`config.mk`:
```
export PLATFORM = asap7
export DESIGN_NAME = cond_logic_pipe
export DESIGN_NICKNAME = d
export VERILOG_FILES = /design/src/rtl/cond_pkg.sv /design/src/rtl/cond_logic_pipe_cond_check.sv /design/src/rtl/cond_logic_pipe.sv
export SDC_FILE = /design/constraint.sdc
export NUM_CORES = 1
export LEC_CHECK = 0
export BUFFER_PORTS_ARGS = -buffer_cell BUFx2_ASAP7_75t_R
export CAP_MARGIN = 20
export CELL_PAD_IN_SITES_DETAIL_PLACEMENT = 0
export CELL_PAD_IN_SITES_GLOBAL_PLACEMENT = 2
export CORE_MARGIN = 1.2
export CORE_UTILIZATION = 35
export CORNER = BC
export DETAILED_ROUTE_END_ITERATION = 16
export PLACE_DENSITY_LB_ADDON = 0.1
export SETUP_SLACK_MARGIN = 5.0
export SLEW_MARGIN = 25
export SYNTH_ARGS = -nofsm -noshare
export SYNTH_HDL_FRONTEND = slang
export SYNTH_SLANG_ARGS = --single-unit
```
`constraint.sdc`:
```
# times in ps, capacitances in fF
create_clock -name clk -period 700 [get_ports clk]
set_input_delay 175 -clock clk [delete_from_list [all_inputs] [get_ports clk]]
set_output_delay 175 -clock clk [all_outputs]
set_load 2 [all_outputs]
```
`src/rtl/cond_pkg.sv`:
```
// Shared types for the pipelined ARM condition logic: condition codes,
// the NZCV flag layout and FlagW bit positions.
package cond_pkg;

  typedef enum logic [3:0] {
    EQ = 4'h0,
    NE = 4'h1,
    CS = 4'h2,
    CC = 4'h3,
    MI = 4'h4,
    PL = 4'h5,
    VS = 4'h6,
    VC = 4'h7,
    HI = 4'h8,
    LS = 4'h9,
    GE = 4'hA,
    LT = 4'hB,
    GT = 4'hC,
    LE = 4'hD,
    AL = 4'hE,
    NV = 4'hF
  } cond_e;

  typedef struct packed {
    logic n;
    logic z;
    logic c;
    logic v;
  } flags_t;

  // FlagW[1] writes N,Z; FlagW[0] writes C,V.
  localparam int FLAGW_NZ = 1;
  localparam int FLAGW_CV = 0;

  // Control bits that travel to the M stage.
  typedef struct packed {
    logic pcs;
    logic mem;
  } m_stage_t;

endpackage

```
`src/rtl/cond_logic_pipe_cond_check.sv`:
```
// Purely combinational ARM condition-code evaluation against one NZCV set.
// Shared with the branch predictor, so it holds no state.
module cond_check
  import cond_pkg::*;
(
  input  cond_e  cond_i,
  input  flags_t flags_i,
  output logic   pass_o
);

  always_comb begin
    // NOTE: every output of a combinational block gets a default first, so
    // no path can leave it unassigned and infer a latch.
    pass_o = 1'b0;
    case (cond_i)
      EQ: pass_o = flags_i.z;
      NE: pass_o = ~flags_i.z;
      CS: pass_o = flags_i.c;
      CC: pass_o = ~flags_i.c;
      MI: pass_o = flags_i.n;
      PL: pass_o = ~flags_i.n;
      VS: pass_o = flags_i.v;
      VC: pass_o = ~flags_i.v;
      HI: pass_o = flags_i.c & ~flags_i.z;
      LS: pass_o = ~flags_i.c | flags_i.z;
      GE: pass_o = (flags_i.n == flags_i.v);
      LT: pass_o = (flags_i.n != flags_i.v);
      GT: pass_o = ~flags_i.z & (flags_i.n == flags_i.v);
      LE: pass_o = flags_i.z | (flags_i.n != flags_i.v);
      AL: pass_o = 1'b1;
      NV: pass_o = 1'b0;
      default: pass_o = 1'b0;
    endcase
  end

endmodule

```
`src/rtl/cond_logic_pipe.sv`:
```
// Pipelined ARM conditional logic: banked NZCV flags, condition gating and
// stall/flush-aware delivery of PCSrc/MemWrite (M) and RegWrite (W).
// Optional macro COND_UNDEF_TRAP_EN adds the undef_trap output for Cond==NV.
module cond_logic_pipe
  import cond_pkg::*;
#(
  parameter int CTX_N  = 2,
  parameter int WB_LAT = 2,
  parameter int CW     = (CTX_N > 1) ? $clog2(CTX_N) : 1
) (
  input  logic          clk,
  input  logic          reset,
  input  logic          stall,
  input  logic          flush,
  input  logic [CW-1:0] ctx_sel,
  input  logic [3:0]    Cond,
  input  logic [3:0]    ALUFlags,
  input  logic [1:0]    FlagW,
  input  logic          PCS,
  input  logic          RegW,
  input  logic          MemW,
  input  logic          NoWrite,
  input  logic          flags_load,
  input  logic [3:0]    flags_in,
  output logic          CondEx,
  output logic [3:0]    Flags,
  output logic          PCSrc,
  output logic          MemWrite,
  output logic          RegWrite
`ifdef COND_UNDEF_TRAP_EN
  ,
  output logic          undef_trap
`endif
);

  flags_t bank_q [CTX_N];
  flags_t bank_d [CTX_N];
  flags_t sel_flags;
  logic   ctx_hit;
  logic   cond_pass;

  // An out-of-range ctx_sel matches no bank: flags read as zero, nothing passes.
  always_comb begin
    sel_flags = '0;
    ctx_hit   = 1'b0;
    for (int i = 0; i < CTX_N; i++) begin
      if (ctx_sel == CW'(i)) begin
        sel_flags = bank_q[i];
        ctx_hit   = 1'b1;
      end
    end
  end

  cond_check u_cond_check (
    .cond_i  (cond_e'(Cond)),
    .flags_i (sel_flags),
    .pass_o  (cond_pass)
  );

  assign CondEx = ctx_hit & cond_pass;
  assign Flags  = sel_flags;

  logic pcs_g;
  logic mem_g;
  logic reg_g;

  assign pcs_g = PCS & CondEx;
  assign mem_g = MemW & CondEx;
  assign reg_g = RegW & CondEx & ~NoWrite;

  // An MSR-style load beats a same-cycle ALU update and ignores flush/Cond.
  always_comb begin
    bank_d = bank_q;
    for (int i = 0; i < CTX_N; i++) begin
      if ((ctx_sel == CW'(i)) && !stall) begin
        if (flags_load) begin
          bank_d[i] = flags_t'(flags_in);
        end else if (!flush && CondEx) begin
          if (FlagW[FLAGW_NZ]) {bank_d[i].n, bank_d[i].z} = ALUFlags[3:2];
          if (FlagW[FLAGW_CV]) {bank_d[i].c, bank_d[i].v} = ALUFlags[1:0];
        end
      end
    end
  end

  always_ff @(posedge clk) begin
    // NOTE: the flag banks are architectural state visible on Flags, so
    // every entry is reset rather than left to power-up contents.
    if (reset) begin
      bank_q <= '{default: '0};
    end else begin
      bank_q <= bank_d;
    end
  end

  m_stage_t          m_q;
  m_stage_t          m_d;
  logic [WB_LAT-1:0] reg_line_q;
  logic [WB_LAT-1:0] reg_line_d;

  // Bit 0 of reg_line is the stage-1 copy; the last bit drives RegWrite.
  always_comb begin
    m_d        = m_q;
    reg_line_d = reg_line_q;
    if (!stall) begin
      if (flush) begin
        m_d = '0;
      end else begin
        m_d.pcs = pcs_g;
        m_d.mem = mem_g;
      end
      reg_line_d[0] = ~flush & reg_g;
      for (int i = 1; i < WB_LAT; i++) begin
        reg_line_d[i] = reg_line_q[i-1];
      end
    end
  end

  always_ff @(posedge clk) begin
    // NOTE: state registers use non-blocking assignments so every register
    // samples pre-edge values regardless of statement order.
    if (reset) begin
      m_q        <= '0;
      reg_line_q <= '0;
    end else begin
      m_q        <= m_d;
      reg_line_q <= reg_line_d;
    end
  end

  assign PCSrc    = m_q.pcs;
  assign MemWrite = m_q.mem;
  assign RegWrite = reg_line_q[WB_LAT-1];

`ifdef COND_UNDEF_TRAP_EN
  logic undef_q;
  logic undef_d;

  always_comb begin
    undef_d = undef_q;
    if (!stall) begin
      undef_d = ~flush & (cond_e'(Cond) == NV);
    end
  end

  always_ff @(posedge clk) begin
    if (reset) begin
      undef_q <= 1'b0;
    end else begin
      undef_q <= undef_d;
    end
  end

  assign undef_trap = undef_q;
`endif

endmodule

```
`asap7_excerpts/config.mk`:
```
# From asap7/config.mk (excerpt)
# The design's config.mk overrides what is set with ?=.
export DONT_USE_CELLS          = *x1p*_ASAP7* *xp*_ASAP7*
export DONT_USE_CELLS          += SDF* ICG*
export IO_PLACER_H             ?= M4
export IO_PLACER_V             ?= M5
export PLACE_DENSITY ?= 0.60
export MIN_ROUTING_LAYER       ?= M2
export MIN_CLK_ROUTING_LAYER   ?= M4
export MAX_ROUTING_LAYER       ?= M7
```
`asap7_excerpts/tech.lef`:
```
# From asap7/lef/asap7_tech_1x_201209.lef (excerpt)
LAYER M2
  TYPE ROUTING ;
  DIRECTION HORIZONTAL ;
  WIDTH 0.018 ;
  PITCH 0.045 0.036 ;
END M2
LAYER M3
  TYPE ROUTING ;
  DIRECTION VERTICAL ;
  PITCH 0.036 ;
  WIDTH 0.018 ;
END M3
LAYER M4
  TYPE ROUTING ;
  DIRECTION HORIZONTAL ;
  PITCH 0.048 ;
  WIDTH 0.024 ;
END M4
LAYER M5
  TYPE ROUTING ;
  DIRECTION VERTICAL ;
  PITCH 0.048 ;
  WIDTH 0.024 ;
END M5
LAYER M6
  TYPE ROUTING ;
  DIRECTION HORIZONTAL ;
  PITCH 0.064 ;
  WIDTH 0.032 ;
END M6
LAYER M7
  TYPE ROUTING ;
  DIRECTION VERTICAL ;
  PITCH 0.064 ;
  WIDTH 0.032 ;
  TYPE ROUTING ;
  DIRECTION VERTICAL ;
END M7
# From asap7/lef/asap7sc7p5t_28_R_1x_220121a.lef (excerpt)
SITE asap7sc7p5t
  CLASS CORE ;
  SIZE 0.054 BY 0.270 ;
END asap7sc7p5t
```
`asap7_excerpts/setRC.tcl`:
```
# From asap7/setRC.tcl (excerpt)
# kohm/um and fF/um, for estimates until the routed wires are extracted.
set_layer_rc -layer M2 -resistance 4.62311E-02 -capacitance 1.84542E-01
set_layer_rc -layer M3 -resistance 3.63251E-02 -capacitance 1.53955E-01
set_layer_rc -layer M4 -resistance 2.03083E-02 -capacitance 1.89434E-01
set_layer_rc -layer M5 -resistance 1.93005E-02 -capacitance 1.71593E-01
set_layer_rc -layer M6 -resistance 1.18619E-02 -capacitance 1.76146E-01
set_layer_rc -layer M7 -resistance 1.25311E-02 -capacitance 1.47030E-01
set_wire_rc -signal -resistance 3.23151E-02 -capacitance 1.73323E-01
set_wire_rc -clock -resistance 5.13971E-02 -capacitance 1.44549E-01
```
`asap7_excerpts/cells.lib`:
```
/* Excerpt of the cell library that the flow read, with its values unchanged. It holds, for a
   selection of cell families, the type with the most instances after synthesis of the first run. It
   also covers part of the worst setup path after synthesis of the first run. Some of that path's
   arcs have their delay table, with only the index points near the path's slews and loads. Of an
   arc's conditions, only those that set its delay on the path are kept. Units and nominal
   conditions, the same in each file, are given once. Everything else is left out. */
/* asap7/lib/NLDM/asap7sc7p5t_INVBUF_RVT_FF_nldm_220122.lib.gz */
library (asap7sc7p5t_INVBUF_RVT_FF_nldm_211120) {
  delay_model : table_lookup;
  capacitive_load_unit (1,ff);
  leakage_power_unit : "1pW";
  time_unit : "1ps";
  voltage_unit : "1V";
  input_threshold_pct_fall : 50;
  input_threshold_pct_rise : 50;
  nom_temperature : 0;
  nom_voltage : 0.77;
  output_threshold_pct_fall : 50;
  output_threshold_pct_rise : 50;
  slew_lower_threshold_pct_fall : 10;
  slew_lower_threshold_pct_rise : 10;
  slew_upper_threshold_pct_fall : 90;
  slew_upper_threshold_pct_rise : 90;
  operating_conditions (PVT_0P77V_0C) {
    process : 1;
    temperature : 0;
    voltage : 0.77;
  }
  lu_table_template (delay_template_7x7_x1) {
    variable_1 : input_net_transition;
    variable_2 : total_output_net_capacitance;
  }
  cell (BUFx6f_ASAP7_75t_R) {
    area : 0.1458;
    pin (Y) {
      direction : output;
      function : "A";
      max_capacitance : 184.32;
      timing () {
        related_pin : "A";
        timing_sense : positive_unate;
        timing_type : combinational;
        cell_fall (delay_template_7x7_x1) {
          index_1 ("5, 10, 20");
          index_2 ("5.76, 11.52");
          values ( \
            "13.293, 16.0337", \
            "14.9841, 17.745", \
            "18.0847, 20.795" \
          );
        }
      }
    }
    pin (A) {
      direction : input;
      capacitance : 1.33316;
    }
  }
  cell (INVx1_ASAP7_75t_R) {
    area : 0.04374;
    leakage_power () {
      value : 32.6162;
    }
    pin (Y) {
      direction : output;
      function : "!A";
      max_capacitance : 46.08;
    }
    pin (A) {
      direction : input;
      capacitance : 0.683716;
    }
  }
}
/* asap7/lib/NLDM/asap7sc7p5t_OA_RVT_FF_nldm_211120.lib.gz */
library (asap7sc7p5t_OA_RVT_FF_nldm_211120) {
  lu_table_template (delay_template_7x7_x1) {
    variable_1 : input_net_transition;
    variable_2 : total_output_net_capacitance;
  }
  cell (OA21x2_ASAP7_75t_R) {
    area : 0.10206;
    leakage_power () {
      value : 118.393;
    }
    pin (Y) {
      direction : output;
      function : "(A1 * B) + (A2 * B)";
      max_capacitance : 92.16;
      timing () {
        related_pin : "A1";
        timing_sense : positive_unate;
        timing_type : combinational;
        cell_rise (delay_template_7x7_x1) {
          index_1 ("10, 20");
          index_2 ("2.88, 5.76, 11.52");
          values ( \
            "19.8084, 24.1784, 32.1385", \
            "22.6091, 26.9702, 34.9336" \
          );
        }
      }
    }
    pin (A1) {
      direction : input;
      capacitance : 0.618357;
    }
    pin (A2) {
      direction : input;
      capacitance : 0.64849;
    }
    pin (B) {
      direction : input;
      capacitance : 0.636321;
    }
  }
}
/* asap7/lib/NLDM/asap7sc7p5t_SIMPLE_RVT_FF_nldm_211120.lib.gz */
library (asap7sc7p5t_SIMPLE_RVT_FF_nldm_250407) {
  lu_table_template (delay_template_7x7) {
    variable_1 : input_net_transition;
    variable_2 : total_output_net_capacitance;
  }
  cell (NAND2x2_ASAP7_75t_R) {
    area : 0.1458;
    pin (Y) {
      direction : output;
      function : "(!A) + (!B)";
      max_capacitance : 92.16;
      timing () {
        related_pin : "B";
        timing_sense : negative_unate;
        timing_type : combinational;
        cell_rise (delay_template_7x7) {
          index_1 ("5, 10, 20");
          index_2 ("1.44, 2.88");
          values ( \
            "6.34255, 8.44249", \
            "7.92297, 10.0419", \
            "10.1703, 12.9648" \
          );
        }
      }
    }
    pin (A) {
      direction : input;
      capacitance : 2.09909;
    }
    pin (B) {
      direction : input;
      capacitance : 2.22176;
    }
  }
  cell (NOR2x1_ASAP7_75t_R) {
    area : 0.08748;
    cell_leakage_power : 45.8729;
    leakage_power () {
      value : 45.8729;
    }
    pin (Y) {
      direction : output;
      function : "(!A * !B)";
      max_capacitance : 46.08;
    }
    pin (A) {
      direction : input;
      capacitance : 1.08944;
    }
    pin (B) {
      direction : input;
      capacitance : 1.10419;
    }
  }
  cell (XNOR2x1_ASAP7_75t_R) {
    area : 0.17496;
    pin (Y) {
      direction : output;
      function : "(A * B) + (!A * !B)";
      max_capacitance : 46.08;
      timing () {
        related_pin : "B";
        timing_sense : positive_unate;
        timing_type : combinational;
        when : "A";
        cell_rise (delay_template_7x7) {
          index_1 ("10, 20");
          index_2 ("1.44, 2.88");
          values ( \
            "16.6891, 19.1478", \
            "18.4264, 20.9045" \
          );
        }
      }
    }
    pin (A) {
      direction : input;
      capacitance : 1.68122;
    }
    pin (B) {
      direction : input;
      capacitance : 1.69924;
    }
  }
}
/* asap7/lib/NLDM/asap7sc7p5t_SEQ_RVT_FF_nldm_220123.lib */
library (asap7sc7p5t_SEQ_RVT_FF_nldm_220123) {
  cell (DFFHQNx1_ASAP7_75t_R) {
    area : 0.2916;
    leakage_power () {
      value : 150.698;
    }
    pin (QN) {
      direction : output;
      function : "IQN";
      max_capacitance : 46.08;
    }
    pin (CLK) {
      direction : input;
      capacitance : 0.52201;
    }
    pin (D) {
      direction : input;
      capacitance : 0.62135;
    }
    ff (IQN,IQNN) {
      clocked_on : "CLK";
      next_state : "!D";
    }
  }
}
```
* The excerpt's cells in the synthesized netlist of the first run *
cells by type
  library cell      count  area (um^2)
  INVx1             16     0.700
  DFFHQNx1          12     3.499
  OA21x2            11     1.123
  NOR2x1            9      0.787
  XNOR2x1           3      0.525
  NAND2x2           3      0.437
  BUFx6f            1      0.146
  other types (22)  65     7.596
  total             120    14.813

* Slew, load and delay along the worst setup path after synthesis of the first run *
No wires, ideal clock.

launch
  kind = input to output
  input arrival = 175.0 ps

arcs
  library cell  timing arc  edges         input transition (ps)  output load (fF)  arc delay (ps)  arrival at the output (ps)
  BUFx6f        A to Y      fall to fall  0.0                    9.65              13.4            188.4
  NAND2x2       B to Y      fall to rise  11.6                   1.08              7.7             196.2
  OA21x2        B to Y      rise to rise  14.0                   4.26              22.5            218.7
  XNOR2x1       B to Y      rise to rise  16.9                   1.68              18.3            237.0
  AND4x1        D to Y      rise to rise  17.0                   0.96              23.8            260.8
  OA31x2        A1 to Y     rise to rise  11.9                   3.06              26.0            286.8
  OA21x2        A1 to Y     rise to rise  14.5                   3.74              22.4            309.2

end of the path
  arrival = 309.2 ps
  data required time = 525.0 ps
  setup slack = 215.8 ps

==> impl_metrics.toml, run 1 <==
[run_status]
outcome = "complete, no violations"

[power_and_ir_drop]
leakagePower_nw = 10.4
p_per_area_nw_per_um2 = 4310
max-vdd-ir-drop_uv = 889

[route]
dr.pass1.iters = 4
dr_wl_m4_um = 31
drt_first_iter_violations = 24
m3_length_um = 145
vias_per_cell = 5.96
vias = 1169
wl_um = 306
ant_nets = 0
m2_length_um = 117
detail_route.drc_violations = 0
avgRoutedWirePerCell_um = 1.56

[setup_path]
timing.critical_path.max_delay_family = "compound AO/OA/AOI/OAI gates"
crit_slowest_cell = "INVx1"
cpPeakStageDelay_ps = 29
cp-end-kind = "output pin"
crit_required_ps = 525
crit_type = "primary input to output pin"
cp_common_cell = "BUFx2"
start_kind = "primary input"
worstPathCellList = "BUFx2 -> INVx1 -> AO21x2 -> XNOR2x1 -> AND4x1 -> OA31x2 -> OA21x2 -> BUFx2"
crit_path_max_fanout = 11
cp.arrival_ps = 367
critical_path_buf_inv_count = 3

[place]
place.gp.congestion = 0.484
io_buffers = 31
dp_slack_ps = 160
place_inst = 192
dpl.hpwl_um = 266

[timing]
fin_hold_ws_ps = 49.5
finalClockSkew_ps = 1.69
slew_headroom_pct = 79.4
fmax_mhz = 1840
period_share_pct = 77.5
setup_ws_ps = 158
hold_viol = 0
setup_viol = 0
final_max_slew_viol_count = 0
fin_setup_tns_ps = 0
tightest_slew_ps = 65.8
rsz0062_at_grt = "no"
fin_crit_ps = 542

[floorplanning]
core_um2 = 39.9
fp.dieW_um = 8.91
ios = 32
die_area_um2 = 79.3
chipHeight_um = 8.91
start_util_pct = 37.1
placementRows = 23

[final_layout]
drive_above_1_share_pct = 46.7
nets = 175
fill_cells = 244
seq_area_um2 = 3.50
stdcell_count = 196
area_delta_synth_final_pct = 23.5
multi_input_area_um2 = 10.2
diodes = 0

[synthesis]
syn-num-nets = 144
ys_top_cells_by_count = "INVx1, DFFHQNx1, OA21x2, NOR2x1"
synthTopCellsByArea = "DFFHQNx1, AO221x1, OA21x2"
yosysWarningCount = 1
syn_avg_cell_area_um2 = 0.123
syn_inst = 120
yosysTopAreaCellShare_pct = 23.6
ys_seq_area_share_pct = 23.6
synth_ff_type = "DFFHQNx1"
synthArstFlopShare_pct = 0
syn_area_um2 = 14.8
yosysUniqueCellTypes = 29
ys_seq_elements = 12
yosysMostFrequentCell = "INVx1"
yosysTopAreaCell = "DFFHQNx1"

[cts]
cts.sinks = 12
ctsHtreeMaxLevel = 1
postCtsSetupBuffers = 0
cts_resized = 0
postCtsHoldBufs = 0
cts_buffer_depth = 2
cts_buffers = 3
root_buffer = "BUFx2"
clk_latency_ps = 30
cts_tree = "done"
clkTransAtPathRegs_ps = 17

[global_routing]
grt_use_total_pct = 4.94
grt_pass1_wl_um = 498
grt_overflow = 0
grt_max_degree = 16
grt_pass1_vias = 1181

[flow_run]
drv_cap = 0

[min_path]
hp-class = "register to register"
power by group:
part	switching, W	leakage, nW	total, W	internal [W]
sequential	0.00000229	1.94	0.0000309	0.0000286
combinational	0.0000146	8.23	0.0000300	0.0000154
clock	0.00000890	0.217	0.0000181	0.00000919
total	0.0000257	10.4	0.0000789	0.0000532
tightest hold or removal path, delay by kind of cell (launching register included):
| kind | cells | cell delay, ps |
|---|---|---|
| DFF | 1 | 36 |
| AOI/OAI and AO/OA | 1 | 20 |
| buffers and inverters | 1 | 7 |
through the flow:
stage	utilization, %	power [W]	cell area [um^2]
after floorplan	-	0.0000554	14.8
after global placement	45.0	0.0000618	18.0
after detailed placement	45.0	0.0000619	18.0
after CTS	45.9	0.0000797	18.3
after global routing	45.9	0.0000821	18.3
final	45.9	0.0000789	18.3
registers in the layout, summed over array words and instances, names as in the netlist:
| signal | cells |
|---|---|
| reg_line_q | 2 |
| MemWrite | 1 |
| PCSrc | 1 |
| bank_q | 8 |
final cells by class:
class	instances	share of cell area [%]
multi-input combinational	87	55.5
timing repair buffer	31	12.4
inverter	16	3.82
tap	46	7.33
sequential	12	19.1
clock buffer	4	1.83
path summary, 6_finish.rpt:
check / startpoint / end / slack, ps / cells past startpoint
worst max-delay path: ctx_sel / CondEx / 158 / 8
worst min register to register: reg_line_q[0] / reg_line_q[0] / 49 / 2
worst min-delay path: reg_line_q[0] / reg_line_q[0] / 49 / 2
worst max register to register: bank_q[0] / bank_q[5] / 472 / 8
per-layer routing:
layer,part of all wire (%),global-route usage (%),up-vias
M4,10,2.87,16
M7,0,0,-
M6,0,0,0
M1,-,-,489
M3,47,10.2,58
M5,3.6,1.58,0
M2,38,9.47,606
logic make-up after synthesis:
kind of cell	share of synthesized area (%)
compound gates	37.9
xor+xnor	5.71
buf+inv	7.78
flops	23.6
simple gates	25.0
layout by cell type (no fill, tap or decap), drive strengths merged:
master | synthesis | routed
NAND2 | 8 | 8
XNOR2 | 3 | 3
OR2 | 2 | 2
DFFHQN | 12 | 12
AO32 | 1 | 1
NOR2 | 9 | 9
OA211 | 3 | 3
AOI21 | 8 | 8
AOI211 | 2 | 2
OR3 | 3 | 3
BUF | 5 | 35
INV | 16 | 16
AND2 | 7 | 7
OA21 | 11 | 11
AO221 | 8 | 8
AO33 | 3 | 3
OR4 | 2 | 2
OA31 | 1 | 1
AO21 | 5 | 5
XOR2 | 2 | 2
AO211 | 2 | 2
AND3 | 5 | 5
AND4 | 2 | 2
(Power assumes the default switching activity.)
==> run 2, diff against run 1 <==
- CORE_UTILIZATION: 35 -> 29
- clock period: 700 -> 470 ps (I/O delays scaled with it)
==> impl_metrics.toml, run 2 (same netlist as run 1, synthesis figures left out) <==
[setup_path]
r2r_start = "bank_q[0]"
cpPeakStageDelay_ps = 28
timing.critical_path.max_delay_family = "compound AO/OA/AOI/OAI gates"
worstRegToRegCells = 8
path_depth = 8
cp.arrival_ps = 308
crit_path_max_fanout = 11
timing.rr.end = "bank_q[1]"
cp_common_cell = "BUFx2"
crit_path_start = "ctx_sel"
crit_required_ps = 353
crit_slowest_cell = "INVx1"
critical_path.endpoint = "CondEx"
cp-end-kind = "output pin"
crit_type = "primary input to output pin"
worstPathCellList = "BUFx2 -> INVx1 -> AO21x2 -> XNOR2x1 -> AND4x1 -> OA31x2 -> OA21x2 -> BUFx2"
r2r_setup_slack_ps = 239
critical_path_buf_inv_count = 3
start_kind = "primary input"

[floorplanning]
core_um2 = 47.7
fp.dieW_um = 9.55
die_area_um2 = 91.1
placementRows = 25
chipHeight_um = 9.55
start_util_pct = 31.0
ios = 32

[global_routing]
grt_max_degree = 16
grt_pass1_vias = 1153
grt_overflow = 0
grt_pass1_wl_um = 532
grt_use_total_pct = 4.70

[cts]
ctsHtreeMaxLevel = 1
cts_buffers = 3
clk_latency_ps = 30
postCtsSetupBuffers = 0
cts_tree = "done"
root_buffer = "BUFx2"
cts.sinks = 12
cts_resized = 0
clkTransAtPathRegs_ps = 16
cts_buffer_depth = 2
postCtsHoldBufs = 0

[final_layout]
reg.largest.list = "bank_q (8), reg_line_q (2)"
largest_reg_flops = 8
area_delta_synth_final_pct = 23.5
nets = 175
final_core_util_pct = 38.3
top_register = "bank_q"
fill_cells = 273
final_common_cell = "BUFx2"
diodes = 0
stdcell_area_um2 = 18.3
layout_common_cells = "BUFx2, INVx1, DFFHQNx1, OA21x2, NOR2x1"
drive_above_1_share_pct = 46.3

[route]
ant_nets = 0
vias_per_cell = 6.12
drt_first_iter_violations = 59
wl_um = 332
avgRoutedWirePerCell_um = 1.67
vias = 1217
dr.pass1.iters = 2
detail_route.drc_violations = 0

[timing]
slew_headroom_pct = 78.7
rsz0062_at_grt = "no"
finalClockSkew_ps = 1.54
period_share_pct = 90.5
fmax_mhz = 2350
fin_setup_tns_ps = 0
final_max_slew_viol_count = 0
setup_viol = 0
hold_viol = 0
fin_crit_ps = 426
tightest_slew_ps = 68.3

[power_and_ir_drop]
max-vdd-ir-drop_uv = 799
leakagePower_nw = 10.3
p_per_area_nw_per_um2 = 6160

[flow_run]
drv_cap = 0

[place]
dpl.hpwl_um = 285
io_buffers = 31
place.gp.congestion = 0.555
place_area_um2 = 18.1

[run_status]
outcome = "complete, no violations"

[min_path]
hp-class = "register to register"
-- run 2: routing by layer --
metal	part of all wire [%]	wire [um]	vias up	GRT usage, %
M4	8.1	27	16	1.83
M3	45	151	49	8.68
M5	5.7	19	0	2.85
M7	0	0	-	0
M2	40	133	664	9.72
M6	0	0	0	0
M1	-	-	488	-
-- run 2: layout make-up --
class	count	area, um^2	share of cell area (%)
multi-input combinational	87	10.2	55.5
sequential	12	3.50	19.1
timing repair buffer	31	2.26	12.4
tap	50	1.46	7.97
inverter	16	0.700	3.82
clock buffer	3	0.219	1.20
-- run 2: worst reg2reg max path, delay by kind of cell, from the launching register on --
kind                      cells  stage delay (ps)
DFF                           1               52
and+or+nand+nor               2               38
AOI/OAI and AO/OA             4               91
xor gates and xnor gates      2               45
-- run 2: metrics by stage --
stage | setup slack (ps) | hold WS (ps) | power (W) | cells
floorplan | 101 | 48.2 | 0.0000824 | 120
global placement | 48.4 | 50.0 | 0.0000924 | 196
detailed placement | 45.8 | 49.5 | 0.0000926 | 196
CTS | 45.7 | 49.7 | 0.000113 | 199
global route | 36.5 | 51.2 | 0.000116 | 199
finish | 44.4 | 49.8 | 0.000113 | 199
-- run 2: power breakdown --
part	internal (W)	switching, W
sequential	0.0000426	0.00000354
clock	0.00000866	0.0000130
combinational	0.0000230	0.0000220
-- run 2: how the worst min path moves through the flow --
stage | start | cells past startpoint | endpoint | slack, ps
3_5_place_dp | PCSrc | 2 | PCSrc | 49
4_1_cts | PCSrc | 2 | PCSrc | 50
2_1_floorplan | reg_line_q[0] | 2 | reg_line_q[0] | 48
5_1_grt | PCSrc | 2 | PCSrc | 51
3_3_place_gp | reg_line_q[0] | 2 | reg_line_q[0] | 50
6_report | PCSrc | 2 | PCSrc | 50
==> run 3, diff against run 2 <==
--- a/config.mk
+++ b/config.mk
@@ -6,4 +6,5 @@
 export NUM_CORES = 1
 export LEC_CHECK = 0
+export ABC_AREA = 1
 export BUFFER_PORTS_ARGS = -buffer_cell BUFx2_ASAP7_75t_R
 export CAP_MARGIN = 20
@@ -11,9 +12,10 @@
 export CELL_PAD_IN_SITES_GLOBAL_PLACEMENT = 2
 export CORE_MARGIN = 1.2
-export CORE_UTILIZATION = 29
+export CORE_UTILIZATION = 30
 export CORNER = BC
 export DETAILED_ROUTE_END_ITERATION = 16
 export PLACE_DENSITY_LB_ADDON = 0.1
 export SETUP_SLACK_MARGIN = 5.0
+export SKIP_CTS_REPAIR_TIMING = 1
 export SLEW_MARGIN = 25
 export SYNTH_ARGS = -nofsm -noshare
==> constraint.sdc (replaced) <==
# times in ps, capacitances in fF
create_clock -name clk -period 470 [get_ports clk]
set_input_delay 70.5 -clock clk [delete_from_list [all_inputs] [get_ports clk]]
set_output_delay 70.5 -clock clk [all_outputs]
set_load 2 [all_outputs]
==> impl_metrics.toml, run 3 <==
[cts]
cts_buffers = 3
clkTransAtPathRegs_ps = 16
cts.sinks = 12
cts_tree = "done"
root_buffer = "BUFx2"
ctsHtreeMaxLevel = 1
cts_buffer_depth = 2
clk_latency_ps = 30

[setup_path]
cp-end-kind = "output pin"
worstRegToRegCells = 13
crit_type = "primary input to output pin"
timing.rr.end = "bank_q[7]"
crit_required_ps = 400
start_kind = "primary input"
crit_path_max_fanout = 12
r2r_setup_slack_ps = 236
r2r_start = "bank_q[7]"
cp.arrival_ps = 249

[final_layout]
area_delta_synth_final_pct = 18.1
drive_above_1_share_pct = 25.6
nets = 245
layout_common_cells = "INVx1, NAND2x1, BUFx2, AOI21x1, OAI21x1"
largest_reg_flops = 8
final_core_util_pct = 37.3
diodes = 0
top_register = "bank_q"
stdcell_area_um2 = 23.6
reg.largest.list = "bank_q (8), reg_line_q (2)"

[global_routing]
grt_overflow = 0
grt_pass1_vias = 1528
grt_pass1_wl_um = 692
grt_max_degree = 13
grt_use_total_pct = 4.79

[route]
vias_per_cell = 5.38
drt_first_iter_violations = 22
ant_nets = 0
detail_route.drc_violations = 0
vias = 1490
dr.pass1.iters = 4
wl_um = 405
avgRoutedWirePerCell_um = 1.46

[place]
dpl.hpwl_um = 374
place_area_um2 = 23.4
place.gp.congestion = 0.562
io_buffers = 31

[timing]
final_max_slew_viol_count = 0
fin_crit_ps = 320
slew_headroom_pct = 80.9
rsz0062_at_grt = "no"
hold_viol = 0
period_share_pct = 68.1
tightest_slew_ps = 61.0
fin_setup_tns_ps = 0
setup_viol = 0
fmax_mhz = 3130
finalClockSkew_ps = 1.71

[run_status]
outcome = "complete, no violations"

[synthesis]
yosysUniqueCellTypes = 20
syn-num-nets = 213
yosysWarningCount = 1
ys_seq_elements = 12
synth_ff_type = "DFFHQNx1"
ys_seq_area_share_pct = 17.5
synthArstFlopShare_pct = 0
yosysTopAreaCellShare_pct = 17.5
syn_area_um2 = 20.0
synthTopCellsByArea = "DFFHQNx1, AOI21x1, NAND2x1"
yosysTopAreaCell = "DFFHQNx1"
syn_inst = 189
syn_avg_cell_area_um2 = 0.106
ys_top_cells_by_count = "INVx1, NAND2x1, AOI21x1, OAI21x1, NOR2x1"

[power_and_ir_drop]
max-vdd-ir-drop_uv = 751
p_per_area_nw_per_um2 = 4630
leakagePower_nw = 13.8
p_total_w = 0.000109

[flow_run]
drv_cap = 0

[min_path]
hold_path_startpoint = "reg_line_q[0]"
hp-class = "register to register"
whs_endpoint = "reg_line_q[0]"
min_path_cells = 3

[floorplanning]
start_util_pct = 31.6
chipHeight_um = 10.6
ios = 32
die_area_um2 = 112
placementRows = 29
core_um2 = 63.4
fp.dieW_um = 10.6
-- run 3: worst max-delay path: stages --
cell and delay [ps]:
BUFx2 27, INVx3 20, NAND2x1 16, NAND2x2 17
NOR2x1 21, OAI21x1 16, OAI21x1 11, NOR2x1 10
AOI21x1 15, BUFx2 20
-- run 3: area by class of cell --
type,instances,area [um^2]
well taps,58,1.69
flip-flops and latches,12,3.50
inverters,37,1.65
repair buffers,31,2.26
multi-input cells,136,14.3
fillers,341,39.8
clock buffers,3,0.219
-- run 3: how the worst max path moves through the flow --
stage	from	cells past startpoint	end	slack, ps
floorplan	Cond[2]	8	CondEx	214
global placement	ctx_sel	10	CondEx	153
detailed placement	ctx_sel	10	CondEx	150
CTS	ctx_sel	10	CondEx	150
global route	ctx_sel	10	CondEx	138
finish	ctx_sel	10	CondEx	150
-- run 3: kinds of logic (layout without fill, tap and decap cells) --
kind of cell	count (synthesis)	in the layout	share of synthesized area [%]
flops	12	12	17.5
compound gates	56	56	31.6
simple gates	80	80	39.9
buf+inv	41	71	11.0
-- run 3: per-layer routing --
metal  GRT usage [%]  wire [um]  up-vias
M2              10.2        160      759
M1                 -          -      655
M5              1.54         14        0
M4              1.67         31       19
M3              9.77        200       57
M6                 0          0        0
M7                 0          0        -
-- run 3: stage by stage --
stage                     setup WS, ps  instances  hold WS, ps
after global placement             153        274         45.7
after global routing               138        277         47.1
after CTS                          150        277         46.3
after floorplan                    214        189         44.4
after detailed placement           150        274         45.7
final                              150        277         46.0
-- run 3: power breakdown --
group	total (W)	switching (W)	internal [W]
sequential	0.0000413	0.000000947	0.0000404
clock	0.0000210	0.0000123	0.00000865
combinational	0.0000471	0.0000308	0.0000163
total	0.000109	0.0000440	0.0000653
